### config.mk
export PLATFORM = ihp-sg13g2
export DESIGN_NAME = pch_fixup
export DESIGN_NICKNAME = d
export VERILOG_FILES = /design/src/rtl/pch_fixup.sv
export SDC_FILE = /design/constraint.sdc
export NUM_CORES = 1
export LEC_CHECK = 0
export BUFFER_PORTS_ARGS = -buffer_cell sg13g2_buf_1
export CORE_AREA = 25 25 88 91
export DETAILED_ROUTE_END_ITERATION = 16
export DIE_AREA = 0 0 113 116
export GPL_ROUTABILITY_DRIVEN = 0
export PLACE_DENSITY_LB_ADDON = 0.25
export SETUP_SLACK_MARGIN = 0.3
export SYNTH_ARGS = -nofsm -noshare
export SYNTH_HDL_FRONTEND = slang
export SYNTH_SLANG_ARGS = --single-unit
### constraint.sdc
create_clock -name i_clk -period 1.27 [get_ports i_clk]
set_clock_uncertainty 0.2 [all_clocks]
set_input_delay 0.127 -clock i_clk [delete_from_list [all_inputs] [get_ports i_clk]]
set_output_delay 0.127 -clock i_clk [all_outputs]
set_load 0.01 [all_outputs]
### src/rtl/pch_fixup.sv
// pch_fixup: program-counter high byte register with branch page-fix FSM.
// State updates on the falling edge of i_clk and is gated by i_clk_en.
// Reset i_reset_n is asynchronous and active-low.
// When a taken branch crosses a page, one extra enabled cycle
// increments or decrements PCH to complete the address.
// Optional: define PCH_FIXUP_COUNT_EN to add o_fix_count.
// o_fix_count is a 16-bit saturating count of IDLE->FIX transitions.
module pch_fixup (
    input  logic        i_clk,
    input  logic        i_reset_n,
    input  logic        i_clk_en,
    input  logic        i_pch_pch,
    input  logic        i_adh_pch,
    input  logic [7:0]  i_adh,
    input  logic        i_pclc,
    input  logic        i_branch,
    input  logic        i_offset_neg,
    input  logic        i_alu_c,
    output logic [7:0]  o_pch,
    output logic        o_pchc,
    output logic        o_fixup_req
`ifdef PCH_FIXUP_COUNT_EN
    ,
    output logic [15:0] o_fix_count
`endif
);

    typedef enum logic {
        IDLE = 1'b0,
        FIX  = 1'b1
    } state_t;

    state_t      state;
    logic [7:0]  pch_q;
    logic        dir_q;        // 0: fix by +1 (forward), 1: fix by -1 (backward)
    logic [7:0]  pchs;
    logic [8:0]  inc_sum;
    logic        page_cross;

    // Source select and 9-bit increment path feeding the register and o_pchc
    always_comb begin
        // NOTE: assign a default first so every path drives pchs; this prevents a latch.
        pchs = 8'h00;
        if (i_pch_pch) begin
            pchs = pch_q;
        end else if (i_adh_pch) begin
            pchs = i_adh;
        end
        inc_sum = {1'b0, pchs} + 9'(i_pclc);
    end

    // A branch crosses a page when the low-byte carry disagrees with the offset sign
    assign page_cross = i_offset_neg ^ i_alu_c;

    assign o_pch       = pch_q;
    assign o_fixup_req = (state == FIX);
    assign o_pchc      = (state == IDLE) ? inc_sum[8] : 1'b0;

    // PCH register, latched fix direction and IDLE/FIX state
    always_ff @(negedge i_clk or negedge i_reset_n) begin
        if (!i_reset_n) begin
            // NOTE: sequential state uses non-blocking assignments so all registers
            // sample their inputs together at the edge.
            pch_q <= 8'h00;
            dir_q <= 1'b0;
            state <= IDLE;
        end else if (i_clk_en) begin
            case (state)
                IDLE: begin
                    if (i_branch) begin
                        dir_q <= i_offset_neg;
                        if (page_cross) begin
                            state <= FIX;
                        end
                    end else begin
                        pch_q <= inc_sum[7:0];
                    end
                end
                FIX: begin
                    pch_q <= dir_q ? (pch_q - 8'd1) : (pch_q + 8'd1);
                    state <= IDLE;
                end
                default: state <= IDLE;
            endcase
        end
    end

`ifdef PCH_FIXUP_COUNT_EN
    logic [15:0] fix_count_q;

    // Saturating count of page-fix cycles entered
    always_ff @(negedge i_clk or negedge i_reset_n) begin
        if (!i_reset_n) begin
            fix_count_q <= 16'h0000;
        end else if (i_clk_en && (state == IDLE) && i_branch && page_cross
                     && (fix_count_q != 16'hFFFF)) begin
            fix_count_q <= fix_count_q + 16'd1;
        end
    end

    assign o_fix_count = fix_count_q;
`endif

endmodule

# After elaboration in Yosys (flattened, before gate mapping)
# Index checks and enable logic that the tools add are counted.
# totals
input_bits,17
register_bits,10
wordCells,20
output_inout_bits,10
# op_classes
n_reduce_logical,2
addsub,3
muxes,9
eq_ne,1
bitwise,2
# ops
cell,n
$mux W8,4
$pmux W8 S2,1
$add A8 B1 Y9,1
$add A8 B1 Y8 const B,1
$sub A8 B1 Y8 const B,1
$mux W1,3
$reduce_and A3 Y1,1
$ne A2 B2 Y1 const B,1
$pmux W1 S2,1
$reduce_and A2 Y1,1
$not A1 Y1,1
$xor A1 B1 Y1,1

# Logic depth before layout (Yosys ltp)
# Gate-level depths: netlist of run 1.
# logic_depth
ltp_word,5
depth_mapped,6
mapped_depth_nobuf,5

==> results.toml, run 1 <==
[run_status]
run_status = "finished, violations left"
violations_in_the_final_reports = "negative setup slack"

[clock_tree]
ctsHoldBuffers = 0
clock-root-buffer = "sg13g2_buf_2"
cts_tree = "done"
cts-root-to-sink-buffers = 2
skew_pair_late_insertion_delay_ns = 0.22
numClockSinks = 10
numCtsBuffers = 3
clk_transition_reported_paths_ns = 0.04
cts_max_level = 1

[worst_setup_path]
cp_slowest_cell = "sg13g2_dfrbpq_2"
critical_path_arrival_ns = 1.79
max_stage_delay_ns = 0.20
worstSetupStartpointType = "register"
crit_buf_inv = 3
timing.setup.critical_path_class = "reg -> out"
reg2reg_depth = 12
crit_path_cell_trace = "nand2_2, a221oi_1, buf_2, nand4_1, buf_1, nor3_2, buf_2"
count_of_cell_instances_traversed_by_the_critical_path = 7
cp_max_fo = 2
cp-end-kind = "primary output"
cp_most_frequent_cell = "sg13g2_buf_2"
cp_data_required_time_ns = 0.94
worst-r2r-setup-slack_ns = -0.35
crit_family = "buffers and inverters"

[synth]
synth_nets = 156
post-synth-top-area-fraction_pct = 28.1
synth-xor-area-share_pct = 5.00
netlist-cell-type-count = 26
synth-compound-area-share_pct = 19.8
synth_area_sq_um = 1740
share_of_synthesized_area_occupied_by_flip_flops_and_latches_pct = 28.1
synthMuxAreaShare_pct = 3.13
synth_comb_area_leader = "simple AND/OR/NAND/NOR gates"
synth.largest_area_cell = "sg13g2_dfrbpq_1"
syn-instance-count = 139
yosysWarnings = 1
postSynthAreaPerCell_sq_um = 12.5
synthSimpleGateAreaFrac_pct = 37.9
postSynthRegisterBits = 10
ys_top_cells_by_area = "sg13g2_dfrbpq_1 28%, sg13g2_nand2_1 7.9%, sg13g2_o21ai_1 7.8%"

[floorplan]
core-area_sq_um = 4010
die-area_sq_um = 13100
tap_cells = 0
ios = 27
die_height_um = 116
floorplan.rows = 17
die-width_um = 113
initial_core_utilization_pct = 43.4

[timing]
fin_setup_tns_ns = -8.32
slew_at_the_pin_closest_to_its_max_slew_limit_ns = 0.213
setup_failing_eps_final = 20
rsz0062_at_grt = "true"
final.setup.worst_slack_ns = -0.846
finalHoldViolCount = 0
worst_slew_margin_rel_pct = 91.5
number_of_max_slew_violations_in_the_final_report = 0
drv_fanout = 0

[pwr]
clock_power_share_pct = 10.3
max-vdd-ir-drop_mv = 6.92
p_leak_nw = 87.2
comb_power_share_pct = 57.9
swShare_pct = 35.0
power.switching_mw = 0.720
internal_power_mw = 1.34
power_density_nw_per_um2 = 647
pwr-share-seq_pct = 31.8

[route]
detailroute.wirelength.metal4_um = 798
detail-route-antenna-nets = 0
route.detailed.vias_per_inst = 6.23
routed_wire_length_per_instance_um = 25.0
via_count = 1607
post-route-drc-count = 0
route.final.wire_length_mm = 6.44
route.layer.metal2.wl_mm = 3.08
drt_iter0_markers = 113
drt_pass1_iterations = 4
route.metal3.wl_mm = 2.56

[grt]
grt_pass1_wl_mm = 9.32
global_route.usage.total_pct = 6.34
initial_antenna_violation_count = 0
grt_start_max_net_pins = 9
global_route.overflow_total = 0
vias_in_the_first_global_route = 1457

[layout]
multi_input_comb_area_sq_um = 1180
final_util_pct = 79.3
final_net_count = 277
num-fill-cells = 161
syn_to_final_growth_pct = 82.5
layout.area.seq_sq_um = 506
final_layout_size_suffix_gt1_share_pct = 23.3
diodes = 0

[min_path]
holdPathStages = 1
hold_path.class = "reg -> reg"

[flow_run]
timing.max_cap.violations = 0

[place]
dp.final_hpwl_mm = 4.11
port_buffers = 26
## metrics by stage
stage | total power [mW] | instances | setup WS [ns] | hold WS [ns] | area (sq um)
3_5_place_dp | 1.38 | 220 | -0.754 | 0.148 | 2400
6_report | 2.06 | 258 | -0.846 | 0.160 | 3180
2_1_floorplan | 1.07 | 139 | -0.734 | 0.115 | 1820
4_1_cts | 1.91 | 253 | -0.763 | 0.158 | 3060
5_1_grt | 2.17 | 258 | -0.961 | 0.188 | 3180
3_3_place_gp | 1.36 | 220 | -0.666 | 0.145 | 2400
## layout by cell type, fill, tap and decap left out, types with 3 or more instances in the layout
| master | instances |
|---|---|
| sg13g2_nor2b_1 | 3 |
| sg13g2_o21ai_1 | 15 |
| sg13g2_or2_1 | 5 |
| sg13g2_a22oi_1 | 5 |
| sg13g2_nand2_2 | 3 |
| sg13g2_buf_8 | 20 |
| sg13g2_xnor2_1 | 4 |
| sg13g2_buf_1 | 73 |
| sg13g2_nand2b_1 | 7 |
| sg13g2_buf_2 | 16 |
| sg13g2_mux2_1 | 3 |
| sg13g2_nand4_1 | 5 |
| sg13g2_nand2_1 | 16 |
| sg13g2_a21oi_1 | 7 |
| sg13g2_nand3b_1 | 3 |
| sg13g2_buf_16 | 5 |
| sg13g2_dfrbpq_2 | 9 |
| sg13g2_nor3_1 | 4 |
| sg13g2_nor2_1 | 5 |
| sg13g2_nand3_1 | 12 |
| sg13g2_nor4_1 | 3 |
| sg13g2_inv_1 | 15 |
| sg13g2_a221oi_1 | 5 |
## synthesized netlist by cell type
library cell and instances:
sg13g2_a21oi_1 9, sg13g2_a221oi_1 5, sg13g2_a22oi_1 5, sg13g2_and2_1 2, sg13g2_and3_1 1, sg13g2_buf_1 4
sg13g2_buf_4 1, sg13g2_buf_8 1, sg13g2_dfrbpq_1 10, sg13g2_inv_1 7, sg13g2_mux2_1 3, sg13g2_nand2_1 19
sg13g2_nand2b_1 7, sg13g2_nand3_1 12, sg13g2_nand3b_1 3, sg13g2_nand4_1 5, sg13g2_nor2_1 5, sg13g2_nor2b_1 3
sg13g2_nor3_1 5, sg13g2_nor4_1 3, sg13g2_o21ai_1 15, sg13g2_or2_1 5, sg13g2_or3_1 2, sg13g2_or4_1 1
sg13g2_xnor2_1 4, sg13g2_xor2_1 2
## cell type report
cell class	instances	area share (%)
flip-flops and latches	10	15.9
repair buffers	113	43.3
clock buffers	3	0.856
inverters	6	1.20
clock inverters	10	1.71
multi-input cells	116	37.0
## flip-flops by register name, indices dropped and copies added, names as in the netlist
register and cells:
o_fixup_req 1, o_pch 8, dir_q 1
## cells by family after synthesis
family	Yosys count
and+or+nand+nor	73
DFF	10
buffers and inverters	13
AOI/OAI and AO/OA	34
muxes	3
xor gates and xnor gates	6
## power by group through the flow
stage	registers, mW	clock network, mW	logic, mW
global route	0.661	0.242	1.27
floorplan	0.690	0.0370	0.346
global placement	0.634	0.0370	0.688
finish	0.654	0.212	1.19
CTS	0.650	0.187	1.08
detailed placement	0.638	0.0370	0.703
## path summary, 6_finish.rpt
| path | start | end |
|---|---|---|
| setup / recovery | o_pch[0] | o_pchc |
| hold / removal | dir_q | dir_q |
| setup reg to reg | o_pch[0] | o_pch[7] |
| hold reg to reg | dir_q | dir_q |
| max in group asynchronous | i_reset_n | o_pch[4] |
| min in group asynchronous | i_reset_n | o_pch[0] |
## what timing repair did
item                       CTS  global route
pin swaps                   17             7
resized for setup           62             8
setup buffers               21             5
setup endpoints to repair   30            27
## metal layers
layer / track usage, % / vias up / part of all wire, %
Metal2: 17.3 / 721 / 48
Metal1: - / 754 / -
Metal3: 8.62 / 130 / 40
Metal5: 0 / - / 0
Metal4: 0.387 / 2 / 12
No activity file was read; power rests on OpenSTA's default activity.
==> run 2: changes to the inputs <==
- PLACE_DENSITY: unset -> 0.71
- PLACE_DENSITY_LB_ADDON: 0.25 -> unset
==> run 2 against run 1 <==
Non-clock buffer count down 12. First-iteration DRC count rose by 31%. Sequential share of layout area is 0.40 points higher. Via count down 8.4%. Clock power shrank 8%. Clock-buffer cell count unchanged. The run still ends with negative setup slack unresolved. Sequential power rose by 2%. Setup slack better by 0.055 ns. Utilization is 1.9 points lower. Design area down 2.5%. Routed wire length down 11%.
==> results.toml, run 2 (synthesis gave the netlist of run 1 again) <==
[floorplan]
die-area_sq_um = 13100
floorplan.rows = 17
tap_cells = 0
ios = 27
die_height_um = 116
initial_core_utilization_pct = 43.4
core-area_sq_um = 4010
die-width_um = 113

[worst_setup_path]
cp-end-kind = "primary output"
worst_r2r_endpoint = "o_pch[6]"
crit_path_cell_trace = "nand2_2, a221oi_1, buf_2, nand4_1, buf_1, nor3_2, buf_2"
max_stage_delay_ns = 0.19
cp_data_required_time_ns = 0.94
worst-r2r-setup-slack_ns = -0.28
cp_max_fo = 2
reg2reg_depth = 9
cp_slowest_cell = "sg13g2_dfrbpq_2"
crit_family = "buffers and inverters"
timing.setup.critical_path_class = "reg -> out"
rr_startpoint = "o_pch[0]"
crit_buf_inv = 3
worstSetupStartpointType = "register"
cp_most_frequent_cell = "sg13g2_buf_2"
critical_path_arrival_ns = 1.73
count_of_cell_instances_traversed_by_the_critical_path = 7

[layout]
final_net_count = 265
diodes = 0
layout.area.seq_sq_um = 506
multi_input_comb_area_sq_um = 1170
largest_reg_flops = 8
final_common_cell = "sg13g2_buf_1"
syn_to_final_growth_pct = 78.0
final_cell_mix = "60 x sg13g2_buf_1, 19 x sg13g2_buf_8, 17 x sg13g2_nand2_1, 17 x sg13g2_buf_2"
final_layout_size_suffix_gt1_share_pct = 23.6
final_util_pct = 77.3
num-fill-cells = 173

[route]
detailroute.wirelength.metal4_um = 551
post-route-drc-count = 0
detail-route-antenna-nets = 0
dr.max_layer_used = "Metal4"
via_count = 1472
drt_iter0_markers = 148
route.metal3.wl_mm = 2.32
route.final.wire_length_mm = 5.74
routed_wire_length_per_instance_um = 23.3
route.layer.metal2.wl_mm = 2.87
drt_pass1_iterations = 4
route.detailed.vias_per_inst = 5.98

[clock_tree]
clk_transition_reported_paths_ns = 0.03
numClockSinks = 10
ctsHoldBuffers = 0
cts_tree = "done"
cts_max_level = 1
skew_pair_late_insertion_delay_ns = 0.21
numCtsBuffers = 3
clock-root-buffer = "sg13g2_buf_2"
cts-root-to-sink-buffers = 2

[place]
port_buffers = 26
dp.final_hpwl_mm = 3.88

[timing]
holdWs_ns = 0.178
rsz0062_at_grt = "true"
fin_setup_tns_ns = -7.12
slew_at_the_pin_closest_to_its_max_slew_limit_ns = 0.184
drv_fanout = 0
finalHoldViolCount = 0
final.setup.worst_slack_ns = -0.791
setup_failing_eps_final = 20
worst_slew_margin_rel_pct = 92.7
number_of_max_slew_violations_in_the_final_report = 0

[grt]
global_route.overflow_total = 0
vias_in_the_first_global_route = 1351
grt_start_max_net_pins = 9
grt_pass1_wl_mm = 8.31
global_route.usage.total_pct = 5.57
initial_antenna_violation_count = 0

[run_status]
violations_in_the_final_reports = "negative setup slack"
run_status = "finished, violations left"

[pwr]
power.total_mw = 2.02
p_leak_nw = 89.0
max-vdd-ir-drop_mv = 9.08
power_density_nw_per_um2 = 652

[min_path]
timing.hold.worst_endpoint = "dir_q"
hold_path.class = "reg -> reg"
holdPathStages = 1
hold_path_startpoint = "dir_q"

[flow_run]
timing.max_cap.violations = 0
[run 2: changes by cell type in the layout (fill, tap and decap cells not counted), sizes merged]
cell,previous run,this run
buf,116,104
[run 2: metal layers]
layer   vias to the layer above  GRT usage (%)
Metal1                      732              -
Metal2                      642           14.5
Metal3                       98           8.20
Metal4                        0          0.176
Metal5                        -              0
[run 2: final cells by class]
class	count	share of cell area (%)
clock buffers	3	0.878
flip-flops and latches	10	16.3
clock inverters	10	1.76
repair buffers	101	42.3
multi-input cells	116	37.6
inverters	6	1.11
[run 2: worst max-delay path by stage]
stage,startpoint,end,slack [ns]
after floorplan,i_adh_pch,o_pch[7],-0.73
after global placement,i_pch_pch,o_pch[6],-0.68
after detailed placement,i_pch_pch,o_pch[7],-0.76
after CTS,o_pch[0],o_pchc,-0.78
after global routing,o_pch[0],o_pchc,-0.88
final,o_pch[0],o_pchc,-0.79
[run 2: what timing repair did]
| action | in CTS | in global routing |
|---|---|---|
| setup endpoints to repair | 30 | 30 |
| pin swaps | 10 | 1 |
| setup buffers | 9 | 5 |
| gates resized for setup | 52 | 9 |
[run 2: stage by stage]
stage          instances  worst slack, ns  instance area, sq um
2_1_floorplan        139           -0.734                  1820
3_5_place_dp         220           -0.762                  2410
4_1_cts              241           -0.781                  2980
5_1_grt              246           -0.881                  3100
6_report             246           -0.791                  3100
3_3_place_gp         220           -0.675                  2410
[run 2: report_power, final]
part / switching, mW / internal (mW)
clock: 0.122 / 0.0717
combinational: 0.490 / 0.672
sequential: 0.0718 / 0.593
==> run 3: changes to the inputs <==
- CORE_AREA: 25 25 88 91 -> 18 18 81 84
- CTS_BUF_LIST: unset -> sg13g2_buf_8 sg13g2_buf_16
- DIE_AREA: 0 0 113 116 -> 0 0 99 102
- SKIP_CTS_REPAIR_TIMING: unset -> 1
==> run 3 against run 2 <==
The run still ends with negative setup slack unresolved. Setup slack got worse by 0.027 ns. Final cell count down 3.3%. Critical path depth stayed put. Register-to-register slack worse by 0.14 ns. Critical path type unchanged. Critical endpoint unchanged.
==> results.toml, run 3 (synthesis gave the netlist of run 1 again) <==
[timing]
fin_setup_tns_ns = -7.34
holdWs_ns = 0.227
rsz0062_at_grt = "true"
worst_slew_margin_rel_pct = 88.9
number_of_max_slew_violations_in_the_final_report = 0
drv_fanout = 0
final.setup.worst_slack_ns = -0.818
slew_at_the_pin_closest_to_its_max_slew_limit_ns = 0.279
finalHoldViolCount = 0
setup_failing_eps_final = 20

[worst_setup_path]
cp-end-kind = "primary output"
cp_slowest_cell = "sg13g2_dfrbpq_2"
crit_path_cell_trace = "nand2_2, a221oi_1, buf_2, nand4_1, buf_1, nor3_2, buf_2"
cp_data_required_time_ns = 0.94
crit_family = "buffers and inverters"
critical_path_arrival_ns = 1.76
worstSetupStartpointType = "register"
cp_most_frequent_cell = "sg13g2_buf_2"
timing.setup.critical_path_class = "reg -> out"
cp_max_fo = 4
max_stage_delay_ns = 0.19
crit_buf_inv = 3

[floorplan]
ios = 27
die-area_sq_um = 10100
die-width_um = 99
core-area_sq_um = 4010
floorplan.rows = 17
tap_cells = 0
die_height_um = 102
initial_core_utilization_pct = 43.4

[clock_tree]
clk_transition_reported_paths_ns = 0.02
numClockSinks = 10
numCtsBuffers = 3
cts_tree = "done"
skew_pair_late_insertion_delay_ns = 0.18
cts-root-to-sink-buffers = 2
cts_max_level = 1
clock-root-buffer = "sg13g2_buf_8"

[layout]
largest_reg_flops = 8
num-fill-cells = 184
final_util_pct = 73.7
diodes = 0
syn_to_final_growth_pct = 69.7
final_layout_size_suffix_gt1_share_pct = 21.8
layoutNonFillerInstCount = 238
final_cell_mix = "59 x sg13g2_buf_1, 19 x sg13g2_buf_8, 16 x sg13g2_nand2_1"
final_net_count = 257
final_common_cell = "sg13g2_buf_1"

[run_status]
violations_in_the_final_reports = "negative setup slack"
run_status = "finished, violations left"

[pwr]
max-vdd-ir-drop_mv = 4.81
clock_power_share_pct = 15.9
pwr-share-seq_pct = 31.6
swShare_pct = 32.9
internal_power_mw = 1.40
power.switching_mw = 0.688
comb_power_share_pct = 52.5
p_leak_nw = 94.2
power_density_nw_per_um2 = 707
power.total_mw = 2.09

[grt]
global_route.usage.total_pct = 7.01
grt_start_max_net_pins = 9
grt_pass1_wl_mm = 8.06
global_route.overflow_total = 0
initial_antenna_violation_count = 0
vias_in_the_first_global_route = 1334

[route]
routed_wire_length_per_instance_um = 24.8
detailroute.wirelength.metal4_um = 668
route.final.wire_length_mm = 5.91
route.layer.metal2.wl_mm = 3.09
dr.max_layer_used = "Metal4"
drt_pass1_iterations = 4
post-route-drc-count = 0
drt_iter0_markers = 158
route.detailed.vias_per_inst = 6.27
via_count = 1493
route.metal3.wl_mm = 2.15
detail-route-antenna-nets = 0

[place]
placed_cells_incl_taps = 218
port_buffers = 26
dp.final_hpwl_mm = 3.93

[min_path]
hold_path.class = "reg -> reg"

[flow_run]
timing.max_cap.violations = 0
run 3: per-layer routing:
layer   up-vias  track usage, %
Metal5        -               0
Metal4        0           0.517
Metal3       95            9.74
Metal2      685            18.8
Metal1      713               -
run 3: area by class of cell:
| type | instances | area, sq um | share of cell area (%) |
|---|---|---|---|
| multi-input cells | 116 | 1170 | 39.6 |
| repair buffers | 93 | 1120 | 37.9 |
| flip-flops and latches | 10 | 506 | 17.1 |
| clock buffers | 3 | 70.8 | 2.39 |
| clock inverters | 10 | 54.4 | 1.84 |
| inverters | 6 | 34.5 | 1.17 |
run 3: worst reg2reg max path, stage delays in order, from the launching register on:
cell             delay (ns)
sg13g2_dfrbpq_2        0.19
sg13g2_buf_1           0.07
sg13g2_buf_2           0.09
sg13g2_buf_1           0.16
sg13g2_nand2b_1        0.11
sg13g2_nor3_1          0.24
sg13g2_buf_1           0.16
sg13g2_a22oi_1         0.10
sg13g2_o21ai_1         0.14
sg13g2_a22oi_1         0.11
run 3: through the flow:
stage / area [sq um] / setup slack [ns]
CTS: 2500 / -0.871
detailed placement: 2380 / -0.772
floorplan: 1820 / -0.734
finish: 2960 / -0.818
global route: 2960 / -0.897
global placement: 2380 / -0.682
run 3: power by group through the flow:
| stage | Combinational [mW] | Clock (mW) | Sequential (mW) |
|---|---|---|---|
| 4_1_cts | 0.718 | 0.323 | 0.635 |
| 5_1_grt | 1.18 | 0.357 | 0.668 |
| 2_1_floorplan | 0.346 | 0.0370 | 0.690 |
| 3_5_place_dp | 0.705 | 0.0370 | 0.637 |
| 3_3_place_gp | 0.678 | 0.0370 | 0.640 |
| 6_report | 1.10 | 0.333 | 0.660 |
run 3: worst paths after layout:
kind / to / from / cells after the start / slack (ns)
hold / removal: dir_q / dir_q / 2 / 0.23
min in group asynchronous: o_pch[4] / i_reset_n / 2 / 0.61
max in group asynchronous: o_pch[0] / i_reset_n / 2 / 0.23
hold reg to reg: dir_q / dir_q / 2 / 0.23
setup reg to reg: o_pch[7] / o_pch[0] / 9 / -0.42
setup / recovery: o_pchc / o_pch[0] / 7 / -0.82
